**src/rtl/alu_operand_sequencer_pkg.sv**
```systemverilog
// Shared widths and FSM encodings for the ALU operand sequencer.
package alu_operand_sequencer_pkg;

    localparam int unsigned W       = 4;
    localparam int unsigned STAGE_W = 3;

    typedef enum logic [STAGE_W-1:0] {
        S_A    = 3'd0,
        S_B    = 3'd1,
        S_OP   = 3'd2,
        S_EXEC = 3'd3,
        S_SHOW = 3'd4
    } state_t;

endpackage

```
**src/rtl/alu_operand_sequencer_btn_debounce.sv**
```systemverilog
// Push-button conditioner: two-flop synchroniser, stability counter and
// a one-cycle pulse on each accepted 0->1 level change.
module btn_debounce #(
    parameter int unsigned DEBOUNCE_CYCLES = 500000,
    parameter int unsigned CNT_W           = 20
) (
    input  logic clk,
    input  logic rst,
    input  logic btn,
    output logic press
);

    logic             sync1;
    logic             sync2;
    logic             level;
    logic [CNT_W-1:0] cnt;

    // Level flips only after DEBOUNCE_CYCLES consecutive disagreeing cycles.
    always_ff @(posedge clk or posedge rst) begin
        if (rst) begin
            sync1 <= 1'b0;
            sync2 <= 1'b0;
            level <= 1'b0;
            cnt   <= '0;
            press <= 1'b0;
        end else begin
            sync1 <= btn;
            sync2 <= sync1;
            press <= 1'b0;
            if (sync2 != level) begin
                if (cnt == CNT_W'(DEBOUNCE_CYCLES - 1)) begin
                    level <= sync2;
                    cnt   <= '0;
                    press <= sync2;
                end else begin
                    cnt <= cnt + CNT_W'(1);
                end
            end else begin
                cnt <= '0;
            end
        end
    end

endmodule

```
**src/rtl/alu_operand_sequencer.sv**
```systemverilog
// Steps operand A, operand B and opcode in from one switch bank on debounced
// presses, then captures the ALU result into a held display register.
module alu_operand_sequencer #(
    parameter int unsigned W               = alu_operand_sequencer_pkg::W,
    parameter int unsigned DEBOUNCE_CYCLES = 500000,
    parameter int unsigned CNT_W           = 20
) (
    input  logic         clk,
    input  logic         rst,
    input  logic [W-1:0] sw,
    input  logic         btn_step,
    output logic [W-1:0] alu_a,
    output logic [W-1:0] alu_b,
    output logic [W-1:0] alu_op,
    input  logic [W-1:0] alu_c,
    input  logic         alu_v,
    input  logic         alu_carry,
    output logic [W-1:0] res_c,
    output logic         res_v,
    output logic         res_carry,
    output logic         res_valid,
    output logic [2:0]   stage
);

    import alu_operand_sequencer_pkg::*;

    state_t state_q;
    state_t state_d;
    logic   press;
    logic   load_a;
    logic   load_b;
    logic   load_op;
    logic   capture;
    logic   clear_valid;

    btn_debounce #(
        .DEBOUNCE_CYCLES (DEBOUNCE_CYCLES),
        .CNT_W           (CNT_W)
    ) u_debounce (
        .clk   (clk),
        .rst   (rst),
        .btn   (btn_step),
        .press (press)
    );

    always_ff @(posedge clk or posedge rst) begin
        if (rst) begin
            state_q <= S_A;
        end else begin
            state_q <= state_d;
        end
    end

    // S_EXEC advances unconditionally, giving the ALU one full cycle to settle.
    always_comb begin
        state_d = state_q;
        case (state_q)
            S_A:     if (press) state_d = S_B;
            S_B:     if (press) state_d = S_OP;
            S_OP:    if (press) state_d = S_EXEC;
            S_EXEC:  state_d = S_SHOW;
            S_SHOW:  if (press) state_d = S_A;
            default: state_d = S_A;
        endcase
    end

    always_comb begin
        load_a      = 1'b0;
        load_b      = 1'b0;
        load_op     = 1'b0;
        capture     = 1'b0;
        clear_valid = 1'b0;
        case (state_q)
            S_A:     load_a      = press;
            S_B:     load_b      = press;
            S_OP:    load_op     = press;
            S_EXEC:  capture     = 1'b1;
            S_SHOW:  clear_valid = press;
            default: ;
        endcase
    end

    always_ff @(posedge clk or posedge rst) begin
        if (rst) begin
            alu_a  <= '0;
            alu_b  <= '0;
            alu_op <= '0;
        end else begin
            if (load_a)  alu_a  <= sw;
            if (load_b)  alu_b  <= sw;
            if (load_op) alu_op <= sw;
        end
    end

    // Result fields persist across the next sequence; only res_valid drops.
    always_ff @(posedge clk or posedge rst) begin
        if (rst) begin
            res_c     <= '0;
            res_v     <= 1'b0;
            res_carry <= 1'b0;
            res_valid <= 1'b0;
        end else begin
            if (capture) begin
                res_c     <= alu_c;
                res_v     <= alu_v;
                res_carry <= alu_carry;
                res_valid <= 1'b1;
            end else if (clear_valid) begin
                res_valid <= 1'b0;
            end
        end
    end

    assign stage = state_q;

endmodule

```
**config.mk**
```make
export PLATFORM = ihp-sg13g2
export DESIGN_NAME = alu_operand_sequencer
export DESIGN_NICKNAME = d
export VERILOG_FILES = /design/src/rtl/alu_operand_sequencer_pkg.sv /design/src/rtl/alu_operand_sequencer_btn_debounce.sv /design/src/rtl/alu_operand_sequencer.sv
export SDC_FILE = /design/constraint.sdc
export NUM_CORES = 1
export LEC_CHECK = 0
export ABC_AREA = 1
export BUFFER_PORTS_ARGS = -buffer_cell sg13g2_buf_2
export CORE_ASPECT_RATIO = 0.5
export CORE_MARGIN = 20
export CORE_UTILIZATION = 45
export CTS_CLUSTER_DIAMETER = 80
export CTS_CLUSTER_SIZE = 7
export DETAILED_ROUTE_END_ITERATION = 12
export PLACE_DENSITY = 0.73
export SYNTH_ARGS = -nofsm -noshare
export SYNTH_HDL_FRONTEND = slang
export SYNTH_SLANG_ARGS = --single-unit
export TNS_END_PERCENT = 10
```
**constraint.sdc**
```tcl
create_clock -name clk -period 1.66 [get_ports clk]
set_input_delay 0 -clock clk [delete_from_list [all_inputs] [get_ports clk]]
set_output_delay 0 -clock clk [all_outputs]
set_load 0.03 [all_outputs]
```
==> results of run 1 <==
-- per-stage QoR --
stage               utilization, %  instances  cell area, um2  setup slack, ns
CTS                           59.4        260            4220           0.0288
finish                        59.9        264            4260            0.125
detailed placement            54.9        238            3900           0.0449
floorplan                        -        198            3550            0.239
global placement              54.9        238            3900            0.177
global route                  59.9        264            4260          -0.0308
-- what timing repair did --
action                     4_1_cts  5_1_grt
hold buffers                    11        0
resized for setup                0        1
setup buffers                    0        4
setup endpoints to repair        0        6
hold endpoints to repair        19        0
-- area by class of cell --
class	count	area share, %
inverter	31	3.96
timing repair buffer	59	13.9
clock inverter	2	0.256
clock buffer	9	3.07
multi-input combinational	117	25.9
sequential	46	52.9
-- worst min path at each step --
stage	from	end	slack (ns)
CTS	rst	u_debounce.sync1$_DFF_PP0_	0.01
floorplan	btn_step	u_debounce.sync1$_DFF_PP0_	0.03
global route	rst	u_debounce.sync1$_DFF_PP0_	0.02
finish	rst	u_debounce.sync1$_DFF_PP0_	0.02
global placement	btn_step	u_debounce.sync1$_DFF_PP0_	0.09
detailed placement	btn_step	u_debounce.sync1$_DFF_PP0_	0.09
-- state kept, by name, summed over array words and instances (netlist names), 3 cells and up --
| register | count |
|---|---|
| alu_b | 4 |
| res_c | 4 |
| alu_a | 4 |
| alu_op | 4 |
| u_debounce.cnt | 20 |
| stage | 3 |
-- power by group through the flow --
stage	Clock, uW	Combinational [uW]	Sequential (uW)
6_report	431	73.4	1470
5_1_grt	482	80.0	1460
4_1_cts	445	73.7	1470
3_5_place_dp	0	57.6	1480
3_3_place_gp	0	56.2	1480
2_1_floorplan	0	25.0	1490
-- worst max-delay path, stage by stage (launching register included) --
cell and delay [ns]:
dfrbpq_1 0.21, nand2_2 0.08, nor3_2 0.13, nand4_1 0.22
nor3_2 0.12, nand4_1 0.19, nor4_2 0.15, buf_2 0.14
nand2_1 0.08, nand2_1 0.04, nor2b_1 0.08
-- layer usage --
layer | GRT usage, % | routed length [um] | vias to the layer above
Metal4 | 0 | 103 | 0
Metal1 | - | - | 815
Metal2 | 13.1 | 3320 | 668
Metal5 | 0 | 0 | -
Metal3 | 7.16 | 2360 | 20
-- cells in the mapped netlist --
| library cell | n |
|---|---|
| dfrbpq_1 | 46 |
| inv_1 | 31 |
| nand2_1 | 25 |
| nor2_1 | 25 |
| nor3_1 | 16 |
| o21ai_1 | 15 |
| nand3_1 | 9 |
| mux2_1 | 8 |
| nand4_1 | 5 |
| buf_1 | 4 |
| a21oi_1 | 3 |
| and2_1 | 2 |
| nor3_2 | 2 |
| nor4_1 | 2 |
| nand2_2 | 1 |
| nor2b_1 | 1 |
| nor2b_2 | 1 |
| nor4_2 | 1 |
| xnor2_1 | 1 |
-- logic make-up (layout without fill, tap and decap cells) --
family                 count (synthesis)  in the layout  synth area share (%)
AO/OA/AOI/OAI                         18             18                  4.61
XOR/XNOR                               1              1                 0.409
buffers and inverters                 35            101                  5.58
flip-flops                            46             46                  63.6
multiplexers                           8              8                  4.09
AND/OR/NAND/NOR                       90             90                  21.8
==> metrics.yaml, run 1 <==
finish:
  fin_nets: 277
  multiInputGateArea_um2: 1100
  mostFrequentLayoutCell: "dfrbpq_1"
  drive_above_1_share_pct: 18.9
  diodes: 0
  synthToLayoutAreaGrowth_pct: 20.1
  fillers: 358
  seq_area_um2: 2250
  mostFrequentLayoutCells: "dfrbpq_1 (46), buf_2 (35), inv_1 (33)"
floorplan:
  die_area_um2: 17000
  rows: 15
  die_w_um: 166
  die_y_um: 103
  coreArea_um2: 7100
  initial_core_util_pct: 49.9
  design.portCount: 35
  nWellTaps: 0
power_and_ir_drop:
  peakVddDrop_uv: 4220
  finalPower_uw: 1970
  p_int_uw: 1700
  power_switching_uw: 272
  combinationalPowerShare_pct: 3.7
  p_per_area_nw_per_um2: 463
  pwr-share-seq_pct: 74.4
  p_clk_share_pct: 21.9
  sw_frac_of_total_pct: 13.8
  leakagePower_uw: 0.205
worst_setup_path:
  critPathRequiredTime_ns: 1.77
  arrival_ns: 1.64
  startpoint: "u_debounce.cnt[0]$_DFF_PP0_"
  r2r_slack_ns: 0.13
  cp-start-kind: "register"
  crit_path_end: "u_debounce.cnt[18]$_DFF_PP0_"
  cp-end-kind: "register"
  worstRegToRegCells: 10
  critical_path_class: "register to register"
  rr_endpoint: "u_debounce.cnt[18]$_DFF_PP0_"
  rr_startpoint: "u_debounce.cnt[0]$_DFF_PP0_"
  crit_fanout: 6
route:
  dr_total_vias: 1503
  wl_per_cell_um: 21.9
  drt-initial-drc-count: 90
  drtAntennaViolNets: 0
  drt_wl_total_mm: 5.79
  drc: 0
  via_per_inst: 5.69
  drt-pass1-iter-count: 4
place:
  place.gp.congestion: 0.453
  dp_hpwl_mm: 4.33
  portBuffers: 34
timing:
  timing.final.crit_share_pct: 92.5
  fin_crit_ns: 1.53
  worst_clock_skew_ns: 0.00450
  slew_viol_final: 0
  tns_ns: 0
  fmax_mhz: 652
  holdWs_ns: 0.0232
  final-hold-violation-count: 0
  tightest_slew_ns: 0.408
  drv_fanout: 0
  finalSetupViolCount: 0
  slew_headroom_pct: 83.7
cts:
  cts_num_sinks: 46
  cts_made_buffers: 9
  cts_tree: "done"
  clkTransAtPathRegs_ns: 0.05
  cts_buffer_depth: 2
  root_buffer: "buf_4"
  cts_max_level: 3
  clkLatencyLatePin_ns: 0.23
yosys:
  synth.largest_area_cell: "dfrbpq_1"
  synth_top_cell_area_share_pct: 63.6
  synthCells: 198
  ys_top_cells_by_area: "dfrbpq_1 (64%), nand2_1 (5.1%), nor2_1 (5.1%)"
  yosysUniqueCellTypes: 19
  syn_nets: 211
  ys_seq_area_share_pct: 63.6
  synth_seq_cells: 46
  synth_area_um2: 3550
  synth_area_per_cell_um2: 17.9
  synth-warning-count: 1
flow_run:
  cap_violations: 0
global_routing:
  gr-total-overflow: 0
  grt_max_degree: 9
  gr-usage-all-layers_pct: 4.92
  antenna_found_initial: 0
  grt_pass1_wl_mm: 9.20
  grt_pass1_vias: 1491
status:
  run_status: "finished clean"
min_path:
  hold_class: "input pin to asynchronous set/reset pin"
No activity file was read; power rests on OpenSTA's default activity.
==> run 2: changes to the inputs <==
Settings changed: CORE_ASPECT_RATIO 0.5 to not set, CORE_UTILIZATION 45 to 50, CTS_CLUSTER_DIAMETER 80 to 60, PLACE_DENSITY 0.73 to 0.79.
==> metrics.yaml, run 2 (synthesis results as in run 1) <==
status:
  run_status: "finished clean"
route:
  drt_wl_total_mm: 5.70
  drtAntennaViolNets: 0
  drc: 0
  dr_total_vias: 1473
  drt-initial-drc-count: 63
  via_per_inst: 5.62
  drt-pass1-iter-count: 4
  wl_per_cell_um: 21.7
finish:
  multiInputGateArea_um2: 1100
  drive_above_1_share_pct: 19.5
  largest_reg_flops: 20
  fillers: 327
  synthToLayoutAreaGrowth_pct: 19.9
  mostFrequentLayoutCell: "dfrbpq_1"
  regMostFlops: "u_debounce.cnt"
  mostFrequentLayoutCells: "dfrbpq_1 (46), buf_2 (35), inv_1 (33)"
  fin_nets: 275
  seq_area_um2: 2250
  diodes: 0
cts:
  clkTransAtPathRegs_ns: 0.05
  clkLatencyLatePin_ns: 0.23
  cts_buffer_depth: 2
  cts_max_level: 3
  cts_num_sinks: 46
  cts_tree: "done"
  root_buffer: "buf_4"
  cts_made_buffers: 9
timing:
  slew_viol_final: 0
  fmax_mhz: 655
  timing.final.crit_share_pct: 92.0
  worst_clock_skew_ns: 0.00508
  final-hold-violation-count: 0
  drv_fanout: 0
  setup_slack_ns: 0.133
  fin_crit_ns: 1.53
  finalSetupViolCount: 0
  tightest_slew_ns: 0.407
  slew_headroom_pct: 83.8
floorplan:
  die_w_um: 124
  design.portCount: 35
  die_y_um: 124
  die_area_um2: 15400
  initial_core_util_pct: 53.2
  rows: 21
  coreArea_um2: 6670
  nWellTaps: 0
global_routing:
  grt_pass1_vias: 1505
  gr-total-overflow: 0
  gr-usage-all-layers_pct: 5.43
  antenna_found_initial: 0
  grt_max_degree: 9
  grt_pass1_wl_mm: 9.26
place:
  place_ws_ns: 0.0877
  place.gp.congestion: 0.499
  portBuffers: 34
  dp_hpwl_mm: 4.11
power_and_ir_drop:
  pwr-share-seq_pct: 74.3
  combinationalPowerShare_pct: 3.7
  power_switching_uw: 274
  p_int_uw: 1700
  leakagePower_uw: 0.179
  finalPower_uw: 1970
  p_clk_share_pct: 22.0
  sw_frac_of_total_pct: 13.9
  p_per_area_nw_per_um2: 464
  peakVddDrop_uv: 2220
worst_setup_path:
  cp-end-kind: "register"
  crit_fanout: 6
  critPathRequiredTime_ns: 1.77
  critical_path_class: "register to register"
  arrival_ns: 1.64
  cp-start-kind: "register"
flow_run:
  cap_violations: 0
min_path:
  hold_class: "input pin to asynchronous set/reset pin"
run 2: cell count changes in the layout (fill, tap and decap cells not counted):
cell and delta:
buf_1 -3, buf_4 +1
run 2: cell type report:
cell class	count	share of cell area [%]
inverter	31	3.97
multi-input combinational	117	25.9
timing repair buffer	57	13.7
clock buffer	9	3.07
clock inverter	2	0.256
sequential	46	53.0
run 2: worst paths after layout:
check	start	end	slack (ns)	depth (start not counted)
max	u_debounce.cnt[0]$_DFF_PP0_	u_debounce.cnt[18]$_DFF_PP0_	0.13	11
min	rst	res_c[0]$_DFFE_PP0P_	0.10	2
max reg2reg	u_debounce.cnt[0]$_DFF_PP0_	u_debounce.cnt[18]$_DFF_PP0_	0.13	11
min reg2reg	u_debounce.sync1$_DFF_PP0_	u_debounce.sync2$_DFF_PP0_	0.20	0
max in group asynchronous	rst	alu_a[3]$_DFFE_PP0P_	1.06	4
min in group clk	u_debounce.sync1$_DFF_PP0_	u_debounce.sync2$_DFF_PP0_	0.20	0
run 2: power groups by stage:
stage	Sequential, uW	Clock, uW	Combinational, uW
2_1_floorplan	1490	0	25.0
6_report	1470	434	72.5
3_5_place_dp	1480	0	57.1
4_1_cts	1460	441	73.4
5_1_grt	1460	483	80.4
3_3_place_gp	1480	0	56.2
run 2: stage by stage:
step,utilization [%],hold WS [ns],instances,instance area [um2],TNS [ns]
3_5_place_dp,58.3,0.0928,237,3890,0
6_report,63.7,0.100,262,4250,0
3_3_place_gp,58.3,0.0913,237,3890,0
2_1_floorplan,-,0.0322,198,3550,0
4_1_cts,63.2,0.0943,259,4210,0
5_1_grt,63.7,0.120,262,4250,-0.00926
run 2: routing by layer:
layer   up-vias  global-route usage, %  wire length (um)
Metal5        -                      0                 0
Metal4        0                      0                51
Metal3       18                   8.70              2400
Metal2      640                   13.6              3240
Metal1      815                      -                 -
run 2: worst max-delay path: stages, from the launching register on:
cell and delay (ns):
dfrbpq_1 0.21, nand2_2 0.08, nor3_2 0.09, nand4_1 0.19
nor3_2 0.16, nand4_1 0.14, buf_4 0.11, nor4_2 0.11
buf_2 0.12, nand2_1 0.08, nand2_1 0.04, nor2b_1 0.08
run 2: repair_timing:
| action | 4_1_cts | 5_1_grt |
|---|---|---|
| resized for setup | 0 | 1 |
| hold endpoints to repair | 18 | 0 |
| setup buffers | 0 | 3 |
| endpoints found under the setup margin | 0 | 6 |
| hold buffers | 11 | 0 |
==> run 3: changes to the inputs <==
Settings changed: CORE_MARGIN 20 to not set.
==> metrics.yaml, run 3 (synthesis results as in run 1) <==
route:
  top_layer: "Metal4"
  dr_total_vias: 1499
  via_per_inst: 5.64
  drc: 0
  drt-initial-drc-count: 111
  drtAntennaViolNets: 0
  drt-pass1-iter-count: 4
  wl_metal3_mm: 2.32
  metal4_length_um: 208
  wl_per_cell_um: 21.7
  drt_wl_total_mm: 5.77
  metal2_length_mm: 3.24
cts:
  root_buffer: "buf_4"
  cts_made_buffers: 9
  cts_tree: "done"
  cts_num_sinks: 46
  cts_buffer_depth: 2
  cts_max_level: 3
  clkLatencyLatePin_ns: 0.23
  clkTransAtPathRegs_ns: 0.04
global_routing:
  gr-usage-all-layers_pct: 5.94
  antenna_found_initial: 0
  gr-total-overflow: 0
  grt_max_degree: 9
  grt_pass1_wl_mm: 9.23
  grt_pass1_vias: 1542
floorplan:
  initial_core_util_pct: 53.5
  die_w_um: 119
  rows: 21
  design.portCount: 35
  die_area_um2: 14200
  nWellTaps: 0
  coreArea_um2: 6630
  die_y_um: 119
worst_setup_path:
  worstRegToRegCells: 11
  critical_path.top_delay_family: "simple AND/OR/NAND/NOR gates"
  cp-end-kind: "register"
  cp.buffers_inverters: 2
  r2r_slack_ns: 0.12
  cp-start-kind: "register"
  critPathMaxStageDelay_ns: 0.21
  critPathRequiredTime_ns: 1.77
  rr_endpoint: "u_debounce.cnt[18]$_DFF_PP0_"
  arrival_ns: 1.65
  rr_startpoint: "u_debounce.cnt[0]$_DFF_PP0_"
  slowest_stage: "dfrbpq_1"
  crit_fanout: 6
  critical_path.cell_chain: "nand2_2 -> nor3_2 -> nand4_1 -> nor3_2 -> nand4_1 -> buf_4 -> nor4_2 -> buf_2 -> nand2_1 -> nand2_1 -> nor2b_1"
  critical_path_class: "register to register"
timing:
  finalSetupViolCount: 0
  tns_ns: 0
  setup_slack_ns: 0.122
  fmax_mhz: 650
  timing.final.crit_share_pct: 92.6
  final-hold-violation-count: 0
  worst_clock_skew_ns: 0.00499
  slew_viol_final: 0
  slew_headroom_pct: 84.0
  drv_fanout: 0
  fin_crit_ns: 1.54
  holdWs_ns: 0.0704
  tightest_slew_ns: 0.401
place:
  dp_cells: 241
  place_ws_ns: 0.0920
  place.gp.congestion: 0.446
  portBuffers: 34
  dp_hpwl_mm: 4.15
flow_run:
  cap_violations: 0
power_and_ir_drop:
  p_per_area_nw_per_um2: 461
  leakagePower_uw: 0.177
  peakVddDrop_uv: 2370
finish:
  fillers: 305
  layout.cells.non_filler: 266
  drive_above_1_share_pct: 19.2
  mostFrequentLayoutCell: "dfrbpq_1"
  seq_area_um2: 2250
  fin_nets: 279
  multiInputGateArea_um2: 1100
  diodes: 0
  regMostFlops: "u_debounce.cnt"
  largest_reg_flops: 20
  mostFrequentLayoutCells: "dfrbpq_1 (46), buf_2 (35), inv_1 (33)"
  synthToLayoutAreaGrowth_pct: 20.7
status:
  run_status: "finished clean"
min_path:
  hold_class: "input pin to asynchronous set/reset pin"
## run 3: through the flow
step                util [%]  cell area, um2  total power, uW
floorplan                  -            3550             1510
detailed placement      59.1            3920             1540
global route            64.5            4280             2040
global placement        59.1            3920             1540
finish                  64.5            4280             1970
CTS                     64.0            4240             1980
## run 3: per-layer routing
| metal | vias to the layer above | global-route usage (%) |
|---|---|---|
| Metal5 | - | 0 |
| Metal4 | 0 | 0.334 |
| Metal3 | 34 | 8.39 |
| Metal2 | 648 | 16.0 |
| Metal1 | 817 | - |
## run 3: timing repair
item / in CTS / in global routing
setup buffers: 0 / 3
hold endpoints to repair: 18 / 0
resized for setup: 0 / 1
hold buffers: 11 / 0
endpoints found under the setup margin: 0 / 6
## run 3: worst max-delay path by stage
stage / from / end / slack (ns) / cells after the start
floorplan: u_debounce.cnt[0]$_DFF_PP0_ / u_debounce.cnt[18]$_DFF_PP0_ / 0.24 / 9
global placement: u_debounce.cnt[0]$_DFF_PP0_ / u_debounce.cnt[18]$_DFF_PP0_ / 0.17 / 9
detailed placement: u_debounce.cnt[0]$_DFF_PP0_ / u_debounce.cnt[18]$_DFF_PP0_ / 0.09 / 9
CTS: u_debounce.cnt[0]$_DFF_PP0_ / u_debounce.cnt[18]$_DFF_PP0_ / 0.08 / 9
global route: u_debounce.cnt[0]$_DFF_PP0_ / u_debounce.cnt[16]$_DFF_PP0_ / -0.002 / 12
finish: u_debounce.cnt[0]$_DFF_PP0_ / u_debounce.cnt[18]$_DFF_PP0_ / 0.12 / 11
## run 3: power breakdown
group | switching, uW | internal (uW) | total [uW]
combinational | 40.0 | 35.2 | 75.3
clock | 230 | 203 | 432
sequential | 4.96 | 1460 | 1470
## run 3: final cells by class
cell class / count / area share, %
multi-input cells: 117 / 25.7
clock inverters: 2 / 0.254
repair buffers: 61 / 14.3
flip-flops and latches: 46 / 52.7
clock buffers: 9 / 3.05
inverters: 31 / 3.94
